### src/rtl/mul_seq_32b_pkg.sv
// Shared definitions for the sequential 32x32 shift-and-add multiplier.
package mul_seq_32b_pkg;

  localparam int MUL_WIDTH = 32;
  localparam int MUL_STEPS = 32;

  // Control states: waiting for a request, iterating, presenting the result.
  typedef enum logic [1:0] {
    IDLE = 2'd0,
    RUN  = 2'd1,
    DONE = 2'd2
  } mul_state_e;

  // Step counter value on which the final iteration completes.
  function automatic logic [5:0] last_step();
    return 6'(MUL_STEPS - 1);
  endfunction

endpackage

### src/rtl/add_32b.sv
// 32-bit unsigned adder with carry-out, used once per multiply step.
module add_32b
  import mul_seq_32b_pkg::*;
(
  input  logic [MUL_WIDTH-1:0] a,
  input  logic [MUL_WIDTH-1:0] b,
  output logic [MUL_WIDTH-1:0] sum,
  output logic                 cout
);

  // Zero-extend both operands so the top bit of the result is the carry.
  always_comb begin
    {cout, sum} = {1'b0, a} + {1'b0, b};
  end

endmodule

### src/rtl/mul_seq_32b.sv
// Sequential unsigned multiplier: one shift-and-add step per clock,
// 34 cycles per operation including accept and result cycles.
module mul_seq_32b
  import mul_seq_32b_pkg::*;
#(
  parameter int WIDTH = 32
) (
  input  logic             clk,
  input  logic             rst,
  input  logic             start,
  input  logic [WIDTH-1:0] a,
  input  logic [WIDTH-1:0] b,
  output logic             busy,
  output logic             done,
  output logic [WIDTH-1:0] hi,
  output logic [WIDTH-1:0] lo
);

  mul_state_e           state_r;
  mul_state_e           state_nx_s;
  logic [MUL_WIDTH-1:0] mcand_r;
  logic [MUL_WIDTH-1:0] mplier_r;
  logic [MUL_WIDTH:0]   acc_r;
  logic [5:0]           cnt_r;
  logic [MUL_WIDTH-1:0] hi_r;
  logic [MUL_WIDTH-1:0] lo_r;
  logic                 done_r;
  logic                 busy_r;

  logic                 accept_s;
  logic                 last_s;
  logic [MUL_WIDTH-1:0] sum_s;
  logic                 cout_s;
  logic [MUL_WIDTH:0]   step_s;

  add_32b u_add (
    .a    (acc_r[MUL_WIDTH-1:0]),
    .b    (mcand_r),
    .sum  (sum_s),
    .cout (cout_s)
  );

  // Partial sum for this step: add the multiplicand only when the multiplier LSB is set.
  always_comb begin
    step_s = {acc_r[MUL_WIDTH], acc_r[MUL_WIDTH-1:0]};
    if (mplier_r[0]) begin
      step_s = {cout_s, sum_s};
    end else begin
      step_s = {acc_r[MUL_WIDTH], acc_r[MUL_WIDTH-1:0]};
    end
  end

  // Next-state decode plus accept / final-step strobes.
  always_comb begin
    state_nx_s = state_r;
    accept_s   = 1'b0;
    last_s     = 1'b0;
    case (state_r)
      IDLE: begin
        if (start) begin
          accept_s   = 1'b1;
          state_nx_s = RUN;
        end else begin
          state_nx_s = IDLE;
        end
      end
      RUN: begin
        if (cnt_r == last_step()) begin
          last_s     = 1'b1;
          state_nx_s = DONE;
        end else begin
          state_nx_s = RUN;
        end
      end
      DONE:    state_nx_s = IDLE;
      default: state_nx_s = IDLE;
    endcase
  end

  // State register.
  always_ff @(posedge clk) begin
    if (rst) begin
      state_r <= IDLE;
    end else begin
      state_r <= state_nx_s;
    end
  end

  // Datapath: load on accept, shift {carry, acc, mplier} right each RUN cycle,
  // capture the product into the output registers only on the final step.
  always_ff @(posedge clk) begin
    if (rst) begin
      mcand_r  <= 32'd0;
      mplier_r <= 32'd0;
      acc_r    <= 33'd0;
      cnt_r    <= 6'd0;
      hi_r     <= 32'd0;
      lo_r     <= 32'd0;
      done_r   <= 1'b0;
      busy_r   <= 1'b0;
    end else begin
      if (accept_s) begin
        mcand_r  <= a;
        mplier_r <= b;
        acc_r    <= 33'd0;
        cnt_r    <= 6'd0;
      end else if (state_r == RUN) begin
        acc_r    <= {1'b0, step_s[MUL_WIDTH:1]};
        mplier_r <= {step_s[0], mplier_r[MUL_WIDTH-1:1]};
        cnt_r    <= cnt_r + 6'd1;
      end
      if (last_s) begin
        hi_r <= step_s[MUL_WIDTH:1];
        lo_r <= {step_s[0], mplier_r[MUL_WIDTH-1:1]};
      end
      done_r <= last_s;
      busy_r <= (state_nx_s != IDLE);
    end
  end

  assign busy = busy_r;
  assign done = done_r;
  assign hi   = hi_r;
  assign lo   = lo_r;

endmodule
### config.mk
export PLATFORM = asap7
export DESIGN_NAME = mul_seq_32b
export DESIGN_NICKNAME = d
export VERILOG_FILES = /design/src/rtl/mul_seq_32b_pkg.sv /design/src/rtl/add_32b.sv /design/src/rtl/mul_seq_32b.sv
export SDC_FILE = /design/constraint.sdc
export NUM_CORES = 1
export LEC_CHECK = 0
export BUFFER_PORTS_ARGS = -buffer_cell BUFx2_ASAP7_75t_R
export CAP_MARGIN = 20
export CORE_AREA = 1.5 1.5 19.3 19.5
export CORNER = BC
export CTS_BUF_LIST = BUFx8_ASAP7_75t_R BUFx16f_ASAP7_75t_R
export CTS_CLUSTER_DIAMETER = 5
export CTS_CLUSTER_SIZE = 24
export DETAILED_ROUTE_END_ITERATION = 10
export DIE_AREA = 0 0 20.8 21
export HOLD_SLACK_MARGIN = 15.0
export MAX_ROUTING_LAYER = M5
export PLACE_DENSITY = 0.85
export SETUP_SLACK_MARGIN = 50.0
export SLEW_MARGIN = 20
export SYNTH_ARGS = -nofsm -noshare
export SYNTH_HDL_FRONTEND = slang
export SYNTH_SLANG_ARGS = --single-unit
### constraint.sdc
# times in ps, capacitances in fF
create_clock -name clk -period 280 [get_ports clk]
set_input_delay 14 -clock clk [delete_from_list [all_inputs] [get_ports clk]]
set_output_delay 14 -clock clk [all_outputs]
set_load 0.5 [all_outputs]
== Word level (Yosys, flattened, before mapping) ==
Index checks and enable logic that the tools add are counted.

* Bits in registers: 170
* Input port bits: 67
* Output and inout port bits: 66
* Logic and storage cells: 27

* Add/sub/neg operators: 2
* Eq/ne operators: 2
* Mux-type cells: 10
* Reduce and logical (&&, ||, !) cells: 4

{| class="wikitable"
|+ Operator list
! cell !! number
|-
| $mux W32 || 2
|-
| $add A32 B32 Y33 || 1
|-
| $mux W33 || 1
|-
| $add A6 B1 Y6 const B || 1
|-
| $eq A6 B5 Y1 const B || 1
|-
| $mux W1 || 5
|-
| $pmux W2 S2 || 1
|-
| $reduce_bool A2 Y1 || 2
|-
| $eq A2 B1 Y1 const B || 1
|-
| $logic_not A2 Y1 || 1
|-
| $mux W2 || 1
|-
| $reduce_or A2 Y1 || 1
|}

== Logic depth before layout (Yosys ltp) ==
Gate-level depths: netlist of run 1.

* Depth in word-level cells: 4
* Depth in mapped cells: 11
* Gate-level depth less buffers: 11

== Cells and area by module ==
Synthesis of run 1 repeated with hierarchy kept, for this count alone.

* Cell total of the unflattened synthesis: 1,157
* Area, all modules: 143.205 µm²

{| class="wikitable"
|+ Modules (own cells, without submodules)
! module !! times used !! cells each !! area an instance (µm²) !! seq. area each (µm²)
|-
| mul_seq_32b || 1 || 858 || 108.111 || 49.280
|-
| add_32b || 1 || 299 || 35.094 || 0.000
|}

== Worst setup path before layout of run 1 ==
OpenSTA, ideal clock, no wires.

* Path type: flip-flop to flip-flop
* Start point: reg mcand_r[0]
* End point: reg hi_r[27], in the netlist hi[27]
* Setup time: 9.2 ps
* Arrival: 265.4 ps
* Required time: 270.8 ps
* Slack: 5.4 ps
* Cell stages (with the launch flop): 12
* Buffers on the path: 0
* Period minus slack after synthesis: 274.6 ps
* Path through: DFFHQNx1 > NOR2x1 > FAx1 > MAJx2 > OA211x2 > NOR2x1 > AO221x1 > AO211x2 > NAND3x1 > XNOR2x1 > OA211x2 > AO221x1

* Word-level cells in the longest chain between the ends: 2

{| class="wikitable"
|+ RTL lines
! item !! line !! text
|-
| from (decl) || mul_seq_32b.sv:21 || <nowiki>logic [MUL_WIDTH-1:0] mcand_r;</nowiki>
|-
| from (signal assigned) || mul_seq_32b.sv:93 || <nowiki>mcand_r <= 32'd0;</nowiki>
|-
| from (signal assigned) || mul_seq_32b.sv:103 || <nowiki>mcand_r <= a;</nowiki>
|-
| $add A32 B32 Y33 || add_32b.sv:13 || <nowiki>{cout, sum} = {1'b0, a} + {1'b0, b};</nowiki>
|-
| $mux W33 || mul_seq_32b.sv:46 || <nowiki>if (mplier_r[0]) begin</nowiki>
|-
| to (signal assigned) || mul_seq_32b.sv:113 || <nowiki>hi_r <= step_s[MUL_WIDTH:1];</nowiki>
|-
| to (decl) || mul_seq_32b.sv:25 || <nowiki>logic [MUL_WIDTH-1:0] hi_r;</nowiki>
|}

No other way between the ends.
A chain may end at the register's enable or synchronous reset.

== Worst setup path after layout of run 1 ==
* Start point: reg acc_r[1]
* End point: reg hi_r[27], in the netlist hi[27]

* Word-level cells in the longest chain between the ends: 2

{| class="wikitable"
|+ RTL lines
! item !! line !! text
|-
| from (decl) || mul_seq_32b.sv:23 || <nowiki>logic [MUL_WIDTH:0] acc_r;</nowiki>
|-
| from (signal assigned) || mul_seq_32b.sv:108 || <nowiki>acc_r <= {1'b0, step_s[MUL_WIDTH:1]};</nowiki>
|-
| $add A32 B32 Y33 || add_32b.sv:13 ||
|-
| $mux W33 || mul_seq_32b.sv:46 ||
|}

No other way between the ends.

==> results of run 1 <==
-- cells in the final DEF, fill, tap and decap left out, types with 19 or more instances in the layout --
| master | instances |
|---|---|
| AO221x1 | 47 |
| AND2x2 | 36 |
| OAI22x1 | 36 |
| XOR2x2 | 36 |
| XNOR2x2 | 30 |
| OR3x1 | 33 |
| AND4x1 | 26 |
| NAND2x1 | 74 |
| BUFx3 | 110 |
| OAI21x1 | 20 |
| NOR2x1 | 45 |
| OR2x2 | 27 |
| BUFx2 | 384 |
| OA21x2 | 38 |
| INVx1 | 174 |
| AO21x1 | 74 |
| AND3x1 | 41 |
| OA211x2 | 96 |
| DFFHQNx1 | 156 |
| BUFx16f | 19 |
-- report_power, final --
part,leakage [nW],total (W),internal [W],switching [W]
combinational,101,0.000590,0.000302,0.000287
clock,7.49,0.00115,0.000679,0.000472
sequential,28.1,0.00101,0.000966,0.0000411
total,137,0.00275,0.00195,0.000801
-- per-stage QoR --
step / setup WS [ps] / total power, W
after floorplan: 5.579 / 0.001412
after global placement: -4.002 / 0.001473
after global routing: -4.699 / 0.002795
after detailed placement: -7.662 / 0.001480
after CTS: 3.604 / 0.002735
final: 2.401 / 0.002749
-- final timing paths --
check                                                end                   from
worst max-delay path                 hi[27]$_SDFFE_PP0P_  acc_r[1]$_SDFFE_PP0P_
worst min-delay path            mcand_r[31]$_SDFFE_PP0P_                  a[31]
worst max register to register       hi[27]$_SDFFE_PP0P_  acc_r[1]$_SDFFE_PP0P_
worst min register to register       hi[11]$_SDFFE_PP0P_    hi[11]$_SDFFE_PP0P_
-- state kept, by name, indices dropped and copies added (netlist names) --
register and cells:
acc_r 32, hi 32, lo 32, mcand_r 32, mplier_r 32, cnt_r 6
state_r 2, busy 1
-- critical path, cell delays in order (launching register included) --
cell,delay [ps]
DFFHQNx1,46
INVx2,12
FAx1,19
MAJx2,25
OA211x2,26
NOR2x1,14
AO221x2,27
AO211x2,24
NAND3x1,10
XNOR2x1,20
OA211x2,25
AO221x1,22
-- final cells by class --
| cell class | count | area [sq um] | share of cell area, % |
|---|---|---|---|
| clock buffer | 20 | 6.269 | 3.144 |
| sequential | 169 | 49.47 | 24.80 |
| inverter | 177 | 7.786 | 3.904 |
| tap | 132 | 3.849 | 1.930 |
| clock inverter | 12 | 2.172 | 1.089 |
| multi-input combinational | 780 | 90.41 | 45.33 |
| timing repair buffer | 507 | 39.48 | 19.80 |
-- timing repair --
| action | 4_1_cts | 5_1_grt |
|---|---|---|
| setup endpoints to repair | 56 | 94 |
| hold buffers | 252 | 0 |
| endpoints found under the hold margin | 82 | 0 |
| pin swaps | 46 | 22 |
| resized for setup | 14 | 6 |
| setup buffers | 48 | 3 |
-- routing by layer --
metal  global-route usage (%)  vias up  part of all wire [%]
M7                          -        -                     0
M6                          -        0                     0
M5                      2.583        0                   2.6
M4                      2.595      115                    11
M3                      25.82     1023                    52
M2                      24.82     7442                    34
M1                          -     5115                     -
-- logic make-up after synthesis --
group	after synthesis	share of synthesized area (%)
xor gates and xnor gates	70	7.258
and+or+nand+nor	317	18.79
buffers and inverters	292	10.62
adders and majority gates	12	1.060
DFF	169	31.70
AOI/OAI and AO/OA	381	30.58
==> flow_metrics.env, run 1 <==
export IMPL_outcome="completed"
export IMPL_syn2layout_area_growth_pct=28.27
export IMPL_netlist_top_cells_count="INVx1, DFFHQNx1, BUFx2"
export IMPL_wl_m3_mm=2.205
export IMPL_rsz0062_at_grt="true"
export IMPL_finalSetupViolations=0
export IMPL_hold_viol=0
export IMPL_final_cells=1797
export IMPL_yosysMostFrequentCell="INVx1"
export IMPL_required_ps=335
export IMPL_synth_area_leaders="DFFHQNx1, OA211x2, INVx1, BUFx2, AO221x1"
export IMPL_vdd_drop_max_uv=8410
export IMPL_ios=133
export IMPL_start_util_pct=49.11
export IMPL_finalNetCount=1720
export IMPL_hold_depth=6
export IMPL_drt_m2_wl_mm=1.437
export IMPL_firstDrtPassIters=4
export IMPL_hold_class="input pin to flip-flop"
export IMPL_grt_pass1_wl_mm=6.583
export IMPL_dp_hpwl_mm=2.627
export IMPL_grtUsageTotal_pct=15.11
export IMPL_die_w_um=20.80
export IMPL_slew_headroom_pct=53.68
export IMPL_ant_nets=0
export IMPL_cts_sinks=169
export IMPL_yosysWarnings=1
export IMPL_numCtsBuffers=17
export IMPL_maxCapViolations=0
export IMPL_synth_ff_latch_count=169
export IMPL_cp_arrival_ps=333
export IMPL_post_route_min_period_ps=277.6
export IMPL_drt_vias_per_instance=7.621
export IMPL_htree_levels=4
export IMPL_place_gp_congestion=0.6414
export IMPL_drive_above_1_share_pct=51.89
export IMPL_max_freq_ghz=3.602
export IMPL_wl_per_cell_um=2.349
export IMPL_io_buffers=132
export IMPL_synth_top_cell_by_area="DFFHQNx1"
export IMPL_dieHeight_um=21
export IMPL_avgSynthCellArea_sq_um=0.1253
export IMPL_syn_num_nets=1309
export IMPL_grt_pass1_vias=12730
export IMPL_p_leak_nw=136.9
export IMPL_clock_path_buffers=2
export IMPL_worst_setup_path_type="flip-flop to flip-flop"
export IMPL_cts_tree="built"
export IMPL_n_fill_cell=1373
export IMPL_netlist_cell_type_count=45
export IMPL_rows=66
export IMPL_utilization_pct=63.00
export IMPL_synth_area_sq_um=155.5
export IMPL_synth_top_cell_area_share_pct=31.70
export IMPL_dpl_cell_area_sq_um=167.4
export IMPL_r2r_slack_ps=2
export IMPL_finalClockSkew_ps=5.994
export IMPL_fin_crit_sh_pct=99.14
export IMPL_tightest_slew_ps=148.2
export IMPL_cp_end_kind="flip-flop"
export IMPL_synth_seq_area_share_pct=31.70
export IMPL_grt_max_degree=62
export IMPL_clk_latency_ps=61
export IMPL_rr_worst_depth=11
export IMPL_postLayoutCellArea_sq_um=199.4
export IMPL_async_flop_share_pct=0
export IMPL_cts_clk_slew_worst_paths_ps=13
export IMPL_dieArea_sq_um=436.8
export IMPL_vias=13700
export IMPL_setup_worst_path_start_class="flip-flop"
export IMPL_final_max_slew_viol_count=0
export IMPL_wl_m4_um=469
export IMPL_core_region_area_sq_um=316.6
export IMPL_synthesis_instances=1241
export IMPL_cts_root_buf="BUFx8"
export IMPL_path_max_fanout=4
export IMPL_dp_cells=1462
export IMPL_grt_overflow=0
export IMPL_power_density_nw_per_um2=13780
export IMPL_yosys_most_used_dff="DFFHQNx1"
export IMPL_drcViolationCount=0
export IMPL_whs_ps=20.61
export IMPL_wirelength_mm=4.221
export IMPL_setup_tns_ps=0
export IMPL_drt_iter0_drc=344
export IMPL_diodes=0
No activity file was read; power rests on OpenSTA's default activity.
==> run 2, diff against run 1 <==
- CORE_AREA: 1.5 1.5 19.3 19.5 -> 1 1 23.9 24.1
- DIE_AREA: 0 0 20.8 21 -> 0 0 24.9 25.1
- PLACE_DENSITY: 0.85 -> 0.62
==> run 2 against run 1 <==
Sequential share of layout area up 0.13 points. Hold slack worse by 4.8 ps. Cell area decreased by 0.63%. Combinational power fell by 1%. First-iteration DRC count decreased by 34%. Core utilization down 25 points. Sequential power barely moved. Via count down 4.4%. Fmax grew 1.5%. Global-route usage down 5.0 points. Critical path type unchanged. Highest routed layer unchanged.
==> flow_metrics.env, run 2 (same netlist as run 1, synthesis figures left out) <==
export IMPL_grtUsageTotal_pct=10.13
export IMPL_internal_power_w=0.001914
export IMPL_critPathMaxStageDelay_ps=42
export IMPL_grt_overflow=0
export IMPL_finalClockSkew_ps=11.37
export IMPL_vias=13100
export IMPL_finalNetCount=1712
export IMPL_drive_above_1_share_pct=51.51
export IMPL_grt_max_degree=52
export IMPL_clock_power_share_pct=40.1
export IMPL_drt_iter0_drc=228
export IMPL_cp_arrival_ps=334
export IMPL_io_buffers=132
export IMPL_finalSetupViolations=0
export IMPL_clock_path_buffers=2
export IMPL_drt_m2_wl_mm=1.638
export IMPL_r2r_slack_ps=6
export IMPL_tightest_slew_ps=130.8
export IMPL_die_w_um=24.90
export IMPL_maxCapViolations=0
export IMPL_power_w=0.002652
export IMPL_cts_tree="built"
export IMPL_p_switching_w=0.0007383
export IMPL_htree_levels=4
export IMPL_path_max_fanout=4
export IMPL_worst_setup_path_type="flip-flop to flip-flop"
export IMPL_dieHeight_um=25.10
export IMPL_diodes=0
export IMPL_place_gp_congestion=0.6174
export IMPL_rows=85
export IMPL_clk_latency_ps=67
export IMPL_cts_sinks=169
export IMPL_cp_slowest_cell="DFFHQNx1"
export IMPL_cts_clk_slew_worst_paths_ps=12
export IMPL_wl_per_cell_um=2.217
export IMPL_start_util_pct=29.66
export IMPL_syn2layout_area_growth_pct=27.47
export IMPL_power_frac_seq_pct=38.0
export IMPL_wirelength_mm=4.048
export IMPL_critPathTopFamily="compound AO/OA/AOI/OAI gates"
export IMPL_setup_worst_path_start_class="flip-flop"
export IMPL_fin_crit_sh_pct=97.72
export IMPL_post_route_min_period_ps=273.6
export IMPL_layout_common_cells="BUFx2, INVx1, DFFHQNx1"
export IMPL_required_ps=341
export IMPL_ant_nets=0
export IMPL_cp_common_cell="OA211x2"
export IMPL_core_region_area_sq_um=524.2
export IMPL_grt_pass1_vias=11870
export IMPL_numCtsBuffers=17
export IMPL_drt_vias_per_instance=7.173
export IMPL_dp_hpwl_mm=2.825
export IMPL_setup_tns_ps=0
export IMPL_final_common_cell="BUFx2"
export IMPL_cp_buffers_inverters=2
export IMPL_final_max_slew_viol_count=0
export IMPL_grt_pass1_wl_mm=6.240
export IMPL_cts_root_buf="BUFx8"
export IMPL_cp_end_kind="flip-flop"
export IMPL_power_density_nw_per_um2=13380
export IMPL_dieArea_sq_um=625.0
export IMPL_p_leak_nw=134.5
export IMPL_netSwitchingFraction_pct=27.84
export IMPL_wl_m3_mm=1.989
export IMPL_rsz0062_at_grt="true"
export IMPL_hp_start="b[0]"
export IMPL_hold_class="input pin to flip-flop"
export IMPL_max_freq_ghz=3.655
export IMPL_p_comb_share_pct=21.9
export IMPL_crit_start="acc_r[1]$_SDFFE_PP0P_"
export IMPL_firstDrtPassIters=4
export IMPL_wl_m4_um=348
export IMPL_vdd_drop_max_uv=5506
export IMPL_outcome="completed"
export IMPL_hold_viol=0
export IMPL_crit_chain="INVx2 > FAx1 > MAJx2 > OA211x2 > OA31x2 > OAI21x1 > AOI21x1 > BUFx3 > NAND2x1 > OA211x2 > AND4x1 > OR3x1"
export IMPL_ios=133
export IMPL_r2r_start="acc_r[1]$_SDFFE_PP0P_"
export IMPL_slew_headroom_pct=59.11
export IMPL_drcViolationCount=0
==> run 2: cell types whose count changed in the layout (fill, tap and decap cells not counted), sizes merged <==
cell and change:
BUF -7, CKINVDC -4, INV +2
==> run 2: metal layers <==
layer | share of wire (%) | GRT usage, % | vias to the layer above
M5 | 1.8 | 1.580 | 0
M2 | 40 | 18.17 | 7166
M4 | 8.6 | 2.124 | 89
M3 | 49 | 15.87 | 746
M7 | 0 | - | -
M1 | - | - | 5097
M6 | 0 | - | 0
==> run 2: worst reg2reg max path: stages (launching register included) <==
cell	delay (ps)
DFFHQNx1	42
INVx2	11
FAx1	24
MAJx2	23
OA211x2	24
OA31x2	25
OAI21x1	13
AOI21x1	20
BUFx3	19
NAND2x1	5
OA211x2	32
AND4x1	14
OR3x1	19
==> run 2: through the flow <==
step                cell area (sq um)  utilization [%]  setup slack (ps)  instances  hold slack [ps]
floorplan                       156.4                -             5.579       1241            25.08
global placement                168.9            32.23             1.765       1504            36.64
detailed placement              168.9            32.23            0.9663       1504            36.68
CTS                             197.7            37.72             6.878       1822            15.67
global route                    198.2            37.81             1.010       1826            15.25
finish                          198.2            37.81             6.384       1826            15.83
==> run 2: timing repair <==
action | in CTS | in global routing
hold buffers | 256 | 3
pin swaps | 57 | 28
resized for setup | 14 | 5
setup buffers | 31 | 1
endpoints found under the setup margin | 56 | 73
endpoints found under the hold margin | 79 | 3
==> run 2: area by class of cell <==
class | count | area (sq um)
inverters | 177 | 7.800
fillers | 2440 | 326.0
flip-flops and latches | 169 | 49.41
repair buffers | 499 | 38.58
clock inverters | 10 | 0.8019
clock buffers | 21 | 6.153
well taps | 170 | 4.957
multi-input cells | 780 | 90.48
==> run 2: final timing paths <==
path | to | cells past startpoint
worst max-delay path | acc_r[29]$_SDFFE_PP0P_ | 12
worst min-delay path | mplier_r[0]$_SDFFE_PP0P_ | 7
worst max register to register | acc_r[29]$_SDFFE_PP0P_ | 12
worst min register to register | hi[5]$_SDFFE_PP0P_ | 1
==> run 2: power groups by stage <==
stage / sequential [W] / clock, W / combinational, W
after floorplan: 0.00102 / 0 / 0.000392
after detailed placement: 0.00103 / 0 / 0.000453
final: 0.00101 / 0.00106 / 0.000582
after global routing: 0.00101 / 0.00111 / 0.000605
after global placement: 0.00103 / 0 / 0.000453
after CTS: 0.00101 / 0.00108 / 0.000577
==> run 3, diff against run 2 <==
- REMOVE_ABC_BUFFERS: default -> 1
==> run 3 against run 2 <==
Wire length is 1.1% lower. Fmax is 1.1% lower. Largest power group unchanged. Cell area is 0.70% higher.
==> flow_metrics.env, run 3 (same netlist as run 1, synthesis figures left out) <==
export IMPL_cts_tree="built"
export IMPL_setup_worst_path_start_class="flip-flop"
export IMPL_max_freq_ghz=3.615
export IMPL_drcViolationCount=0
export IMPL_worst_setup_path_type="flip-flop to flip-flop"
export IMPL_post_route_min_period_ps=276.6
export IMPL_postLayoutCellArea_sq_um=199.6
export IMPL_finalSetupViolations=0
export IMPL_ios=133
export IMPL_start_util_pct=29.66
export IMPL_cp_end_kind="flip-flop"
export IMPL_finalClockSkew_ps=7.421
export IMPL_cts_sinks=169
export IMPL_gr_usage_m3_pct=15.68
export IMPL_wirelength_mm=4.005
export IMPL_cp_common_cell="OA211x2"
export IMPL_vdd_drop_max_uv=5793
export IMPL_numCtsBuffers=17
export IMPL_whs_ps=18.88
export IMPL_wl_per_cell_um=2.190
export IMPL_layout_setup_ws_ps=3.400
export IMPL_clk_latency_ps=63
export IMPL_hold_class="input pin to flip-flop"
export IMPL_path_max_fanout=4
export IMPL_core_region_area_sq_um=524.2
export IMPL_cp_arrival_ps=328
export IMPL_rows=85
export IMPL_ant_nets=0
export IMPL_power_density_nw_per_um2=13380
export IMPL_diodes=0
export IMPL_final_common_cell="BUFx2"
export IMPL_grtUsageTotal_pct=9.945
export IMPL_dieArea_sq_um=625.0
export IMPL_dpl_cell_area_sq_um=168.5
export IMPL_grtUsagem2_pct=17.46
export IMPL_crit_chain="NOR2x1 > FAx1 > MAJx2 > OA211x2 > OA31x2 > OAI21x1 > AOI21x1 > OA21x2 > XNOR2x1 > OA211x2 > AO221x1"
export IMPL_die_w_um=24.90
export IMPL_top_usage_layer="M2"
export IMPL_rsz0062_at_grt="true"
export IMPL_setup_tns_ps=0
export IMPL_hold_viol=0
export IMPL_final_seq_area_sq_um=49.43
export IMPL_multiInputGateArea_sq_um=90.48
export IMPL_grt_pass1_wl_mm=6.124
export IMPL_dieHeight_um=25.10
export IMPL_place_gp_congestion=0.6464
export IMPL_grt_overflow=0
export IMPL_maxCapViolations=0
export IMPL_cts_root_buf="BUFx8"
export IMPL_outcome="completed"
export IMPL_layout_common_cells="BUFx2, INVx1, DFFHQNx1"
export IMPL_cp_slowest_cell="DFFHQNx1"
export IMPL_drive_above_1_share_pct=51.66
export IMPL_htree_levels=4
export IMPL_finalNetCount=1714
export IMPL_tightest_slew_ps=128.5
export IMPL_critPathMaxStageDelay_ps=41
export IMPL_cts_clk_slew_worst_paths_ps=12
export IMPL_p_leak_nw=135.4
export IMPL_syn2layout_area_growth_pct=28.36
export IMPL_grt_max_degree=52
export IMPL_drt_vias_per_instance=7.025
export IMPL_final_max_slew_viol_count=0
export IMPL_fin_crit_sh_pct=98.79
export IMPL_place_ws_ps=-3.870
export IMPL_grt_pass1_vias=11940
export IMPL_clock_path_buffers=2
export IMPL_io_buffers=132
export IMPL_vias=12850
export IMPL_required_ps=331
export IMPL_firstDrtPassIters=4
export IMPL_dp_hpwl_mm=2.765
export IMPL_slew_headroom_pct=59.86
export IMPL_n_fill_cell=2464
export IMPL_m4_usage_pct=1.783
export IMPL_drt_iter0_drc=307
-- run 3: cell types whose count changed in the layout (fill, tap and decap cells not counted), moves of 3 or more --
cell / before / now
INVx6: 0 / 3
INVx8: 0 / 3
BUFx2: 391 / 388
BUFx3: 96 / 101
BUFx8: 4 / 1
-- run 3: worst max-delay path: cells and delay by family (launching register included) --
kind | cells | cell delay (ps)
and+or+nand+nor | 1 | 14
xor gates and xnor gates | 1 | 19
AOI/OAI and AO/OA | 7 | 141
DFF | 1 | 41
adders and majority gates | 2 | 48
-- run 3: per-stage QoR --
stage / utilization [%] / total power [W] / cells
2_1_floorplan: - / 0.001376 / 1126
3_3_place_gp: 32.14 / 0.001479 / 1504
3_5_place_dp: 32.14 / 0.001480 / 1504
4_1_cts: 37.65 / 0.002670 / 1810
5_1_grt: 38.07 / 0.002737 / 1829
6_report: 38.07 / 0.002670 / 1829
-- run 3: cell type report --
type / instances / area share (%)
multi-input combinational: 780 / 45.34
sequential: 169 / 24.77
timing repair buffer: 501 / 19.44
inverter: 177 / 3.909
clock buffer: 17 / 2.659
tap: 170 / 2.484
clock inverter: 15 / 1.403
-- run 3: path summary, 6_finish.rpt --
kind                         start                  endpoint  slack, ps  cells after the start
max          acc_r[0]$_SDFFE_PP0P_       hi[25]$_SDFFE_PP0P_          3                     11
min                          a[10]  mcand_r[10]$_SDFFE_PP0P_         19                      6
max reg2reg  acc_r[0]$_SDFFE_PP0P_       hi[25]$_SDFFE_PP0P_          3                     11
min reg2reg     hi[6]$_SDFFE_PP0P_        hi[6]$_SDFFE_PP0P_         43                      1
-- run 3: where the power goes --
group | switching, W | internal [W] | total, W | leakage [nW]
Combinational | 0.000278 | 0.000298 | 0.000576 | 101
Clock | 0.000488 | 0.000598 | 0.00109 | 6.92
Sequential | 0.0000417 | 0.000966 | 0.00101 | 28.0
-- run 3: layer usage --
metal	routed length [um]	vias to the layer above	share of wire [%]
M2	1590	6962	40
M4	299	109	7.5
M3	1999	671	50
M5	115	0	2.9
M6	0	0	0
M7	0	-	0
M1	-	5106	-
-- run 3: what timing repair did --
action | 4_1_cts | 5_1_grt
hold buffers | 256 | 0
hold endpoints to repair | 90 | 0
setup buffers | 18 | 19
pin swaps | 34 | 36
endpoints found under the setup margin | 56 | 101
resized for setup | 15 | 13
